<file path="config.mk">
export PLATFORM = ihp-sg13g2
export DESIGN_NAME = if_id_stage_reg
export DESIGN_NICKNAME = d
export VERILOG_FILES = /design/src/rtl/mips_pkg.sv /design/src/rtl/pipe_sat_counter.sv /design/src/rtl/if_id_stage_reg.sv
export SDC_FILE = /design/constraint.sdc
export NUM_CORES = 1
export LEC_CHECK = 0
export CAP_MARGIN = 20
export CELL_PAD_IN_SITES_DETAIL_PLACEMENT = 2
export CELL_PAD_IN_SITES_GLOBAL_PLACEMENT = 2
export CORE_MARGIN = 24
export CORE_UTILIZATION = 35
export CTS_BUF_LIST = sg13g2_buf_16
export DETAILED_ROUTE_END_ITERATION = 10
export DONT_BUFFER_PORTS = 1
export PLACE_DENSITY = 0.75
export RECOVER_POWER = 100
export SKIP_LAST_GASP = 1
export SLEW_MARGIN = 20
export SYNTH_ARGS = -nofsm -noshare
export SYNTH_HDL_FRONTEND = slang
export SYNTH_SLANG_ARGS = --single-unit
</file>
<file path="constraint.sdc">
create_clock -name clk -period 3.3 [get_ports clk]
set_input_delay 0.165 -clock clk [delete_from_list [all_inputs] [get_ports clk]]
set_output_delay 0.165 -clock clk [all_outputs]
set_load 0.005 [all_outputs]
</file>
<file path="src/rtl/mips_pkg.sv">
// Shared definitions for the MIPS core pipeline stages.
package mips_pkg;

  localparam int INSTR_W = 32;
  localparam int PC_W    = 32;

  // All-zero word decodes as sll $0,$0,0, so a cleared instruction register is a harmless bubble.
  localparam logic [INSTR_W-1:0] NOP_INSTR = 32'h0000_0000;

  // Occupancy of a two-entry skid buffer: main only, or main plus skid.
  typedef enum logic [1:0] {
    EMPTY = 2'd0,
    ONE   = 2'd1,
    FULL  = 2'd2
  } skid_state_t;

endpackage : mips_pkg

</file>
<file path="src/rtl/pipe_sat_counter.sv">
// Saturating event counter shared by the pipeline stages for performance statistics.
module pipe_sat_counter #(
  parameter int W = 16
) (
  input  logic         clk,
  input  logic         rst_n,
  input  logic         inc,
  output logic [W-1:0] cnt
);

  logic [W-1:0] r_cnt;

  // Count one per cycle with inc high, sticking at all-ones instead of wrapping.
  always_ff @(posedge clk or negedge rst_n) begin
    // NOTE: sequential state uses non-blocking assignments so every flop samples pre-edge values.
    if (!rst_n) begin
      r_cnt <= '0;
    end else if (inc && (r_cnt != {W{1'b1}})) begin
      r_cnt <= r_cnt + W'(1);
    end
  end

  assign cnt = r_cnt;

endmodule : pipe_sat_counter

</file>
<file path="src/rtl/if_id_stage_reg.sv">
// IF->ID elastic pipeline register: two-entry skid buffer carrying instruction and PC+4,
// with a registered in_ready, flush-to-bubble and a decode back-pressure counter.
module if_id_stage_reg #(
  parameter int INSTR_W = mips_pkg::INSTR_W,
  parameter int PC_W    = mips_pkg::PC_W,
  parameter int CNT_W   = 16
) (
  input  logic               clk,
  input  logic               rst_n,
  input  logic               flush_i,
  input  logic               in_valid,
  output logic               in_ready,
  input  logic [INSTR_W-1:0] in_instr,
  input  logic [PC_W-1:0]    in_pc_plus4,
  output logic               out_valid,
  input  logic               out_ready,
  output logic [INSTR_W-1:0] out_instr,
  output logic [PC_W-1:0]    out_pc_plus4,
  output logic [CNT_W-1:0]   stall_cnt
);

  import mips_pkg::*;

  localparam logic [INSTR_W-1:0] L_NOP = INSTR_W'(NOP_INSTR);

  skid_state_t        r_state;
  skid_state_t        w_state_nxt;
  logic               r_in_ready;
  logic [INSTR_W-1:0] r_main_instr;
  logic [PC_W-1:0]    r_main_pc;
  logic [INSTR_W-1:0] r_skid_instr;
  logic [PC_W-1:0]    r_skid_pc;

  logic w_out_valid;
  logic w_in_fire;
  logic w_out_fire;
  logic w_load_main_in;
  logic w_load_main_skid;
  logic w_load_skid;
  logic w_stall;

  assign w_out_valid = (r_state != EMPTY);
  assign w_in_fire   = in_valid && r_in_ready;
  assign w_out_fire  = w_out_valid && out_ready;
  assign w_stall     = w_out_valid && !out_ready;

  assign in_ready     = r_in_ready;
  assign out_valid    = w_out_valid;
  // A consumed beat may linger in the main register; mask it so decode only ever sees a bubble.
  assign out_instr    = w_out_valid ? r_main_instr : L_NOP;
  assign out_pc_plus4 = w_out_valid ? r_main_pc    : '0;

  // State register; in_ready is precomputed from the next state so it leaves a flop directly.
  always_ff @(posedge clk or negedge rst_n) begin
    if (!rst_n) begin
      r_state    <= EMPTY;
      r_in_ready <= 1'b1;
    end else begin
      r_state    <= w_state_nxt;
      r_in_ready <= (w_state_nxt != FULL);
    end
  end

  // Next-state and data-load decisions; flush wins over every handshake.
  always_comb begin
    // NOTE: every output of this block gets a default first, so no path can infer a latch.
    w_state_nxt      = r_state;
    w_load_main_in   = 1'b0;
    w_load_main_skid = 1'b0;
    w_load_skid      = 1'b0;
    if (flush_i) begin
      w_state_nxt = EMPTY;
    end else begin
      case (r_state)
        EMPTY: begin
          if (w_in_fire) begin
            w_load_main_in = 1'b1;
            w_state_nxt    = ONE;
          end
        end
        ONE: begin
          if (w_in_fire && w_out_fire) begin
            w_load_main_in = 1'b1;
          end else if (w_in_fire) begin
            w_load_skid = 1'b1;
            w_state_nxt = FULL;
          end else if (w_out_fire) begin
            w_state_nxt = EMPTY;
          end
        end
        FULL: begin
          // in_ready is low here, so nothing new arrives; the skid beat moves up in order.
          if (w_out_fire) begin
            w_load_main_skid = 1'b1;
            w_state_nxt      = ONE;
          end
        end
        default: w_state_nxt = EMPTY;
      endcase
    end
  end

  // Beat storage: loads only on accept, so a stalled beat never changes under decode.
  always_ff @(posedge clk or negedge rst_n) begin
    // NOTE: these data registers are reset as well, so no stale beat survives a reset.
    if (!rst_n) begin
      r_main_instr <= L_NOP;
      r_main_pc    <= '0;
      r_skid_instr <= L_NOP;
      r_skid_pc    <= '0;
    end else if (flush_i) begin
      r_main_instr <= L_NOP;
      r_main_pc    <= '0;
      r_skid_instr <= L_NOP;
      r_skid_pc    <= '0;
    end else begin
      if (w_load_main_in) begin
        r_main_instr <= in_instr;
        r_main_pc    <= in_pc_plus4;
      end else if (w_load_main_skid) begin
        r_main_instr <= r_skid_instr;
        r_main_pc    <= r_skid_pc;
      end
      if (w_load_skid) begin
        r_skid_instr <= in_instr;
        r_skid_pc    <= in_pc_plus4;
      end
    end
  end

  // Decode back-pressure statistic; survives flushes, cleared only by reset.
  pipe_sat_counter #(
    .W (CNT_W)
  ) u_stall_cnt (
    .clk   (clk),
    .rst_n (rst_n),
    .inc   (w_stall),
    .cnt   (stall_cnt)
  );

endmodule : if_id_stage_reg

</file>
* After elaboration in Yosys (flattened, before gate mapping) *
Cells that the tools add are included.

storage, ports and cells
  register bits after elaboration = 147
  input bits = 69
  logic and storage cells = 51

cells by class
  add/sub/neg operators = 1
  eq/ne operators = 4
  multiplexer cells = 29
  reductions and logical operators = 10

operator list
  kind                   count
  $mux 32                12
  $add 16x1->16 const B  1
  $ne 16x16->1 const B   1
  $mux 2                 6
  $mux 1                 9
  $pmux 2 s3             1
  $logic_and 1x1->1      5
  $reduce_bool 2->1      2
  $reduce_bool 3->1      1
  $eq 2x1->1 const B     1
  $eq 2x2->1 const B     1
  $logic_not 2->1        1
  $ne 2x2->1 const B     1
  $pmux 1 s2             1
  $logic_not 1->1        1

* Logic depth before layout (Yosys ltp) *
Gate-level depths: netlist of the first run.

  depth after elaboration = 8
  depth in mapped cells = 8
  gate-level depth less buffers = 5

* By module *
From an unflattened synthesis of the first run, not the netlist that was laid out.

unflattened totals
  cells, all modules = 857
  area, all modules = 14030.7 um^2

by module, submodules not included
  module            instances  cells each  area an instance (um^2)  seq. area each (um^2)
  if_id_stage_reg   1          789         12709.8                  6417.5
  pipe_sat_counter  1          68          1320.8                   783.8

* Worst setup path after synthesis of the first run *
No wires, ideal clock.

  kind = flip-flop to flip-flop
  start = reg u_stall_cnt.r_cnt[0], in the netlist u_stall_cnt.cnt[0]
  end = reg u_stall_cnt.r_cnt[14], in the netlist u_stall_cnt.cnt[14]
  setup time = 0.119 ns
  arrival = 0.996 ns
  required time = 3.181 ns
  setup slack = 2.185 ns
  cell stages (with the launch flop) = 5
  buffers on the path = 0
  clock period less this slack = 1.115 ns
  cells stage by stage = dfrbpq_1 -> nand4_1 -> nor4_2 -> nand4_1 -> mux2_1

between the ends
  cells in the longest elaborated chain, start to end = 2
  elaborated cells between the ends (all ways) = 3
  those cells by class = 1 x add/sub; 1 x eq/ne; 1 x reduce/logical

ends and longest elaborated chain
  what                                                   line                    source
  start: declaration                                     pipe_sat_counter.sv:11  logic [W-1:0] r_cnt;
  start signal: assignment                               pipe_sat_counter.sv:19  r_cnt <= r_cnt + W'(1);
  branches (longest 2 deep; another with $add 16x1->16)  n/a

Parallel ways; which one is timed is not known.
A chain may end at the register's enable or synchronous reset.

* Worst setup path in the final report of the first run *
  start = reg r_state[0]
  end = out out_instr[3]

between the ends
  cells in the longest elaborated chain, start to end = 2

ends and longest elaborated chain
  what                      line                   source
  start: declaration        if_id_stage_reg.sv:26  skid_state_t r_state;
  start signal: assignment  if_id_stage_reg.sv:59  r_state <= w_state_nxt;
  $reduce_bool 2->1         if_id_stage_reg.sv:42  assign w_out_valid = (r_state != EMPTY);
  via out_valid             if_id_stage_reg.sv:15  output logic out_valid,
  $mux 32                   if_id_stage_reg.sv:50  assign out_instr = w_out_valid ? r_main_instr : L_NOP;
  end: declaration          if_id_stage_reg.sv:17  output logic [INSTR_W-1:0] out_instr,

The timed path passes the listed nets, and every way through them passes these cells.

==> qor.csv, run 1 <==
metric,value,unit
status,"complete, but fails checks",
failing checks,"negative hold slack, max-fanout violations",
Max Clk Rate,497.9,MHz
Simple-Gate Fraction of Synth Area,26.69,%
Hold Path Class,input pin to flop,
WL Metal2,18.67,mm
ranking of synthesized cells by area,"dfrbpq_1, mux2_1, nor2_1",
Fin Clk Skew,0.005755,ns
Detail Placement HPWL,22.82,mm
leading register cell type out of synthesis,dfrbpq_1,
routability cong.,0.5538,
internal reg-to-reg setup slack,1.37,ns
crit start category,flop,
Worst Setup End Kind,output pin,
max-fanout violation count,1,
WL Metal4,276,um
WHS,-0.04572,ns
clk slew on worst S/H paths,0.02,ns
"most used cell, CP",buf_1,
total number of vias,5953,
die height,242.6,um
Int Pwr,4.907,mW
XOR/XNOR Fraction of Synth Area,0.6570,%
largest family of logic cells by synthesized area,simple AND/OR/NAND/NOR gates,
Core ar.,0.03674,mm^2
fraction of the yosys area taken by sequential cells,54.33,%
IO Count,151,
sequential cell fraction of total power,44.8,%
"Net Count, Synth",873,
Sw Ratio,17.27,%
post-synth cell types,24,
crit path DAT,1.84,ns
worst-skew pair later-pin latency,0.29,ns
DR DRC count,0,
mapped cell area,0.01326,mm^2
CP Capture Point,out_instr[3],
worst vdd ir,6.772,mV
Detailed Route Iter0 Violations,313,
Avg Inst Size Synth,16.49,um^2
Final ANT Viol Nets,0,
ANT cells,0,
Sink Count,147,
largest net degree at the start of global routing,148,
mux contribution to synthesized area,9.171,%
Pre-antenna DRT Iters,4,
Die ar.,0.05886,mm^2
initial antenna violation count,0,
number of global-route vias before repair,6685,
RSZ-0062 raised after global routing,false,
r2r endpoint,r_skid_instr[0]$_DFFE_PN0P_,
clk buf depth,3,
CP Class,flop to output pin,
Metal3 WL,15.13,mm
worst r2r src,r_state[0]$_DFF_PN0_,
switching power total,1.025,mW
Mapped Cells,804,
Cell Rows,50,
PostCTS Resize Cnt,0,
post-layout utilization of the core,45.64,%
"Remaining Overflow, GRT",0,
Compound-Gate Fraction of Synth Area,5.338,%
crit share post-route,60.86,%
critical path data required time,3.13,ns
combinational power share,5.8,%
Root Buffer,buf_16,
WL/cell,36.18,um
R2R depth,8,
Final Total Pwr,5.933,mW
most common cell in the synthesized netlist,dfrbpq_1,
"Hold Vio Cnt, Final",103,
Die Wd,242.6,um
crit path time final,2.008,ns
n_taps,0,
max-slew violations,0,
cell taking the most area after synthesis,dfrbpq_1,
Sum Neg Setup Slack,0,ns
GRT Overall Usage,7.715,%
CP Cell Sequence,nor2_1 > inv_1 > buf_1 > buf_1 > buf_1 > buf_1 > buf_1 > and2_1,
area share of the largest cell type after synthesis,54.33,%
vias per std cell,6.320,
Post-Route WL,34.08,mm
Worst path slowest cell,dfrbpq_1,
worst-margin pin slew,0.6854,ns
first-pass GRT wire length,51.73,mm
starting density of the core,36.08,%
Final setup viols,0,
Leakage,1362,nW
slew margin rel.,72.66,%
Yosys reg bits,147,
YS warnings,1,
fillcell total,2267,
Cell Pwr Density,353.8,mW/mm^2
Crit path largest cell delay,0.22,ns
Area growth syn-to-layout,26.51,%
cts bufs inserted,49,
worst setup path startpoint,r_state[0]$_DFF_PN0_,
htree depth,5,
commonest cells in the netlist,"dfrbpq_1, nor2_1, nand2_1, a21oi_1, nor3_1",
# nets final,1000,
CTS tree,done,
share of layout cells above drive strength 1,5.308,%
IO buf count,0,
critical path peak fanout,8,
max cap viols,0,
clock power share,49.3,%
==> flip-flops by register name, indices dropped and copies added, names as in the netlist <==
signal / flops
in_ready: 1
r_main_instr: 32
r_main_pc: 32
r_skid_instr: 32
r_skid_pc: 32
r_state: 2
u_stall_cnt.cnt: 16
==> how the worst min path moves through the flow <==
stage,from,endpoint,slack [ns],cells after the start
floorplan,rst_n,in_ready$_DFF_PN1_,0.26,0
finish,flush_i,r_skid_instr[1]$_DFFE_PN0P_,-0.05,1
global route,in_pc_plus4[6],r_main_pc[6]$_DFFE_PN0P_,0.0007,2
detailed placement,in_instr[14],r_skid_instr[14]$_DFFE_PN0P_,0.28,2
global placement,in_pc_plus4[23],r_skid_pc[23]$_DFFE_PN0P_,0.27,2
CTS,in_pc_plus4[6],r_main_pc[6]$_DFFE_PN0P_,0.0001,2
==> layout by cell type (no fill, tap or decap), types with 20 or more instances in the layout <==
| cell | synthesis | routed |
|---|---|---|
| dfrbpq_1 | 147 | 147 |
| nor2_1 | 138 | 138 |
| nand2_1 | 136 | 136 |
| dlygate4sd3_1 | 0 | 77 |
| a21oi_1 | 73 | 73 |
| nor3_1 | 71 | 71 |
| mux2_1 | 67 | 67 |
| and2_1 | 65 | 65 |
| buf_1 | 52 | 61 |
| buf_16 | 0 | 49 |
| inv_1 | 7 | 20 |
==> power groups by stage <==
stage	Combinational, mW	Sequential, mW	Clock, mW
floorplan	0.223	2.64	0
global placement	0.266	2.67	0
detailed placement	0.281	2.68	0
CTS	0.347	2.66	2.96
global route	0.391	2.67	3.05
finish	0.347	2.66	2.93
==> stage by stage <==
| step | instances | setup slack, ns | instance area, um^2 |
|---|---|---|---|
| finish | 942 | 1.292 | 16770 |
| global route | 942 | 1.038 | 16770 |
| CTS | 938 | 1.204 | 16740 |
| detailed placement | 801 | 1.527 | 13230 |
| global placement | 801 | 1.623 | 13230 |
| floorplan | 804 | 2.185 | 13260 |
==> worst max-delay path: cells and delay by family (launching register included) <==
family | cells | cell delay [ns]
buf+inv | 6 | 1.07
simple gates | 2 | 0.26
flops | 1 | 0.22
==> repair_timing <==
| action | in CTS | in global routing |
|---|---|---|
| endpoints found under the setup margin | 0 | 0 |
| hold buffers | 75 | 2 |
| setup buffers | 0 | 0 |
| endpoints found under the hold margin | 115 | 2 |
==> final cells by class <==
class | count | area [um^2] | share of cell area (%)
Clock buffer | 49 | 2223 | 13.25
Clock inverter | 13 | 70.76 | 0.4219
Inverter | 7 | 38.10 | 0.2272
Multi-Input combinational cell | 588 | 5538 | 33.02
Sequential cell | 147 | 7201 | 42.94
Timing Repair Buffer | 138 | 1700 | 10.14
==> cells by family (layout without fill, tap and decap cells) <==
logic type	Yosys count	count (layout)
and+or+nand+nor	437	437
buffers and inverters	69	207
muxes	67	67
xor gates and xnor gates	6	6
AOI/OAI and AO/OA	78	78
DFF	147	147
==> routing by layer <==
metal	GRT usage (%)	share of wire, %	vias to the layer above
Metal1	-	-	3038
Metal2	19.57	55	2863
Metal3	12.05	44	52
Metal4	0	0.81	0
Metal5	0	0	-
Note: power is estimated with default switching activity, not from simulation.
==> run 2: changes to the inputs <==
clock period = 1.9 ns   (was 3.3 ns; I/O delays follow)
==> qor.csv, run 2 (same netlist as run 1, synthesis figures left out) <==
metric,value,unit,change
Cell Pwr Density,589.9,mW/mm^2,+67%
"commonest non-fill, non-tap cell in the layout",dfrbpq_1,,
Cell Rows,50,,unchanged
Worst path top cell family by delay,buffers and inverters,,
clk buf depth,3,,unchanged
Die Wd,242.6,um,unchanged
post-route setup slack,0.1489,ns,-1.143 ns
clk slew on worst S/H paths,0.02,ns,about the same
first-pass GRT wire length,55.50,mm,+7.3%
IO Count,151,,unchanged
Sum Neg Setup Slack,0,ns,unchanged
WL/cell,37.35,um,+3.2%
Detailed Route Iter0 Violations,291,,-7.0%
"most used cell, CP",buf_1,,
WHS,-0.05677,ns,-0.01104 ns
Hold Path Class,input pin to asynchronous set/reset pin,,
number of global-route vias before repair,7031,,+5.2%
"Remaining Overflow, GRT",0,,unchanged
crit path DAT,1.92,ns,+0.08 ns
share of layout cells above drive strength 1,5.982,%,+0.67 points
Worst Setup End Kind,flop,,
initial antenna violation count,0,,unchanged
slew margin rel.,84.33,%,+12 points
largest net degree at the start of global routing,146,,-1.4%
crit path buf inv count,4,,-2
critical path data required time,2.07,ns,-1.06 ns
DR DRC count,0,,unchanged
CTS tree,done,,
fillcell total,2228,,-1.7%
Crit path largest cell delay,0.38,ns,+0.16 ns
Post-Route WL,37.47,mm,+9.9%
crit path time final,1.751,ns,
"commonest cells after routing, fill and taps aside","dfrbpq_1, nor2_1, nand2_1, dlygate4sd3_1, a21oi_1",,
worst vdd ir,9.410,mV,+39%
pre-CTS WS,0.3746,ns,-1.152 ns
critical path peak fanout,8,,unchanged
total number of vias,6342,,+6.5%
Core ar.,0.03674,mm^2,unchanged
vias per std cell,6.323,,about the same
n_taps,0,,unchanged
max-slew violations,0,,unchanged
Detail Placement HPWL,23.33,mm,+2.2%
failing checks,"negative hold slack, max-fanout violations",,
max cap viols,0,,unchanged
GRT Overall Usage,8.246,%,+0.53 points
worst-skew pair later-pin latency,0.28,ns,about the same
crit start category,flop,,
Max Clk Rate,571.1,MHz,
"Hold Vio Cnt, Final",91,,-12%
crit share post-route,92.16,%,
IO buf count,0,,unchanged
Root Buffer,buf_16,,
max-fanout violation count,1,,unchanged
Leakage,1325,nW,-2.7%
CP Cell Sequence,nand2b_1 > nand3b_1 > buf_1 > buf_4 > buf_1 > nand2_1 > a21oi_1 > dlygate4sd3_1,,
CP Class,flop to flop,,
RSZ-0062 raised after global routing,false,,
Die ar.,0.05886,mm^2,unchanged
Pre-antenna DRT Iters,4,,unchanged
Worst path slowest cell,dlygate4sd3_1,,
Fin Clk Skew,0.003770,ns,-0.001985 ns
status,"complete, but fails checks",,
worst-margin pin slew,0.3929,ns,-0.2925 ns
routability cong.,0.5471,,-1.2%
# nets final,1061,,+6.1%
die height,242.6,um,unchanged
Final Total Pwr,10.43,mW,+76%
Final setup viols,0,,unchanged
Area growth syn-to-layout,33.34,%,
Final ANT Viol Nets,0,,unchanged
Sink Count,147,,unchanged
ANT cells,0,,unchanged
starting density of the core,36.08,%,unchanged
cts bufs inserted,49,,unchanged
htree depth,5,,unchanged
run 2: final timing paths:
path	from	endpoint	slack, ns	depth (start not counted)
max	r_state[0]$_DFF_PN0_	r_skid_instr[8]$_DFFE_PN0P_	0.15	8
min	rst_n	r_main_pc[12]$_DFFE_PN0P_	-0.06	0
max reg2reg	r_state[0]$_DFF_PN0_	r_skid_instr[8]$_DFFE_PN0P_	0.15	8
min reg2reg	r_skid_instr[6]$_DFFE_PN0P_	r_skid_instr[6]$_DFFE_PN0P_	0.30	2
max in group asynchronous	rst_n	r_skid_pc[9]$_DFFE_PN0P_	1.52	1
min in group clk	out_ready	u_stall_cnt.cnt[9]$_DFFE_PN0P_	0.03	3
run 2: report_power, final:
group	internal (mW)	switching, mW	total, mW
Clock	3.75	1.37	5.12
Sequential	4.49	0.135	4.62
Combinational	0.323	0.360	0.683
Total	8.56	1.86	10.4
run 2: final cells by class:
type                       count  area [um^2]  area share (%)
sequential                   147         7201           40.74
clock buffer                  49         2223           12.57
inverter                       7        39.92          0.2258
clock inverter                13        70.76          0.4003
multi-input combinational    588         5552           31.41
timing repair buffer         199         2589           14.65
run 2: per-layer routing:
| metal | part of all wire, % | vias up | GRT usage, % | wire (um) |
|---|---|---|---|---|
| Metal2 | 55 | 3112 | 20.79 | 20550 |
| Metal1 | - | 3158 | - | - |
| Metal3 | 44 | 72 | 12.99 | 16460 |
| Metal4 | 1.2 | 0 | 0 | 461 |
| Metal5 | 0 | - | 0 | 0 |
run 2: per-stage QoR:
stage | instance area [um^2] | hold slack, ns | util [%] | std cells
5_1_grt | 17680 | 0.01928 | 48.11 | 1003
6_report | 17680 | -0.05677 | 48.11 | 1003
3_3_place_gp | 13300 | 0.2037 | 36.19 | 805
3_5_place_dp | 13300 | 0.2079 | 36.19 | 805
2_1_floorplan | 13260 | 0.1920 | - | 804
4_1_cts | 17580 | 0.001861 | 47.86 | 989
run 2: repair_timing:
item | in CTS | in global routing
setup endpoints to repair | 0 | 28
setup buffers | 0 | 1
resized for setup | 0 | 2
hold buffers | 122 | 1
endpoints found under the hold margin | 136 | 1
==> run 3: changes to the inputs <==
CORE_MARGIN = unset   (was 24)
==> qor.csv, run 3 (same netlist as run 1, synthesis figures left out) <==
metric,value,unit,change
Leakage,1362,nW,+2.8%
Post-Route WL,37.00,mm,-1.2%
clk buf depth,3,,unchanged
Post-DP Area,0.01331,mm^2,+0.12%
"non-filler cells, final",1008,,+0.50%
Cell Rows,51,,+2.0%
DR DRC count,0,,unchanged
Root Buffer,buf_16,,
WHS,-0.05106,ns,+0.005703 ns
Worst path depth,7,,-1
IO Count,151,,unchanged
internal reg-to-reg setup slack,0.15,ns,about the same
Final ANT Viol Nets,0,,unchanged
crit path time final,1.748,ns,-0.003130 ns
total number of vias,6487,,+2.3%
CP Cell Sequence,nand2b_1 > nor3_1 > buf_2 > buf_1 > nand2_1 > a21oi_1 > dlygate4sd3_1,,
share of layout cells above drive strength 1,6.349,%,+0.37 points
pre-CTS WS,0.4495,ns,+0.07497 ns
dpl cells,808,,+0.37%
CP Capture Point,r_skid_pc[6]$_DFFE_PN0P_,,
initial antenna violation count,0,,unchanged
GRT Overall Usage,9.049,%,+0.80 points
Detailed Route Iter0 Violations,362,,+24%
"commonest cells after routing, fill and taps aside","dfrbpq_1, nor2_1, nand2_1, dlygate4sd3_1, a21oi_1",,
crit start category,flop,,
post-route setup slack,0.1520,ns,+0.003130 ns
ANT cells,0,,unchanged
worst vdd ir,19.78,mV,+110%
WL/cell,36.71,um,-1.7%
largest net degree at the start of global routing,129,,-12%
Final setup viols,0,,unchanged
worst-margin pin slew,0.3852,ns,-0.007728 ns
max-slew violations,0,,unchanged
IO buf count,0,,unchanged
number of global-route vias before repair,6855,,-2.5%
fin area,0.01773,mm^2,+0.32%
die height,229.6,um,-5.4%
critical path peak fanout,8,,unchanged
status,"complete, but fails checks",,
Die Wd,229.6,um,-5.4%
# nets final,1066,,+0.47%
RSZ-0062 raised after global routing,true,,
Worst Setup End Kind,flop,,
crit share post-route,92.00,%,-0.16 points
Pre-antenna DRT Iters,4,,unchanged
worst setup path startpoint,r_state[0]$_DFF_PN0_,,
r2r endpoint,r_skid_pc[6]$_DFFE_PN0P_,,
Fin Clk Skew,0.004227,ns,+0.0004562 ns
max-fanout violation count,1,,unchanged
fillcell total,2273,,+2.0%
Area growth syn-to-layout,33.77,%,
cts bufs inserted,49,,unchanged
Final Total Pwr,10.43,mW,about the same
critical path data required time,2.07,ns,about the same
R2R depth,7,,-1
worst r2r src,r_state[0]$_DFF_PN0_,,
n_taps,0,,unchanged
max cap viols,0,,unchanged
Sum Neg Setup Slack,0,ns,unchanged
routability cong.,0.4978,,-9.0%
post-layout utilization of the core,47.43,%,-0.68 points
Sink Count,147,,unchanged
Worst path top cell family by delay,buffers and inverters,,
"commonest non-fill, non-tap cell in the layout",dfrbpq_1,,
Die ar.,0.05272,mm^2,-10%
Core ar.,0.03738,mm^2,+1.7%
Cell Pwr Density,588.5,mW/mm^2,-0.24%
Worst path slowest cell,dlygate4sd3_1,,
vias per std cell,6.436,,+1.8%
crit path buf inv count,3,,-1
Max Clk Rate,572.1,MHz,+0.18%
htree depth,5,,unchanged
Detail Placement HPWL,22.51,mm,-3.5%
slew margin rel.,84.64,%,+0.31 points
crit path DAT,1.91,ns,about the same
Crit path largest cell delay,0.38,ns,about the same
Hold Path Class,input pin to asynchronous set/reset pin,,
CP Class,flop to flop,,
CTS tree,done,,
"Hold Vio Cnt, Final",30,,-67%
"Remaining Overflow, GRT",0,,unchanged
first-pass GRT wire length,54.47,mm,-1.9%
failing checks,"negative hold slack, max-fanout violations",,
clk slew on worst S/H paths,0.02,ns,about the same
worst-skew pair later-pin latency,0.29,ns,about the same
starting density of the core,35.46,%,-0.62 points
run 3: cell count changes in the layout (fill, tap and decap cells not counted), sizes merged:
| cell | previous run | this run |
|---|---|---|
| buf | 125 | 131 |
| dlygate4sd3 | 123 | 122 |
run 3: area by class of cell:
class	instances	area, um^2	area share, %
clock buffer	49	2223	12.53
sequential	147	7201	40.61
multi-input combinational	588	5552	31.31
clock inverter	13	70.76	0.3991
inverter	7	38.10	0.2149
timing repair buffer	204	2647	14.93
run 3: how the worst min path moves through the flow:
stage | slack [ns] | to | cells after the start
global route | 0.01 | u_stall_cnt.cnt[0]$_DFFE_PN0P_ | 2
CTS | 0.0002 | u_stall_cnt.cnt[0]$_DFFE_PN0P_ | 2
floorplan | 0.19 | in_ready$_DFF_PN1_ | 0
detailed placement | 0.20 | r_skid_instr[0]$_DFFE_PN0P_ | 1
global placement | 0.19 | r_skid_instr[3]$_DFFE_PN0P_ | 1
finish | -0.05 | u_stall_cnt.cnt[0]$_DFFE_PN0P_ | 0
run 3: worst reg2reg max path: stages (launching register included):
cell and delay (ns):
dfrbpq_1 0.22, nand2b_1 0.16, nor3_1 0.21, buf_2 0.21, buf_1 0.24, nand2_1 0.12, a21oi_1 0.09, dlygate4sd3_1 0.38
run 3: repair_timing:
item                                    in CTS  in global routing
endpoints found under the setup margin       0                 33
hold endpoints to repair                   149                  0
setup buffers                                0                  2
resized for setup                            0                  5
hold buffers                               122                  0
run 3: routing by layer:
metal   vias to the layer above  GRT usage (%)  wire [um]
Metal5                        -              0         13
Metal4                        6              0        545
Metal3                       99          13.06      14960
Metal2                     3209          24.27      21480
Metal1                     3173              -          -
run 3: where the power goes:
group / switching (mW) / total, mW / internal [mW]
Sequential: 0.129 / 4.61 / 4.49
Clock: 1.37 / 5.12 / 3.75
Combinational: 0.362 / 0.697 / 0.335
Total: 1.86 / 10.4 / 8.57
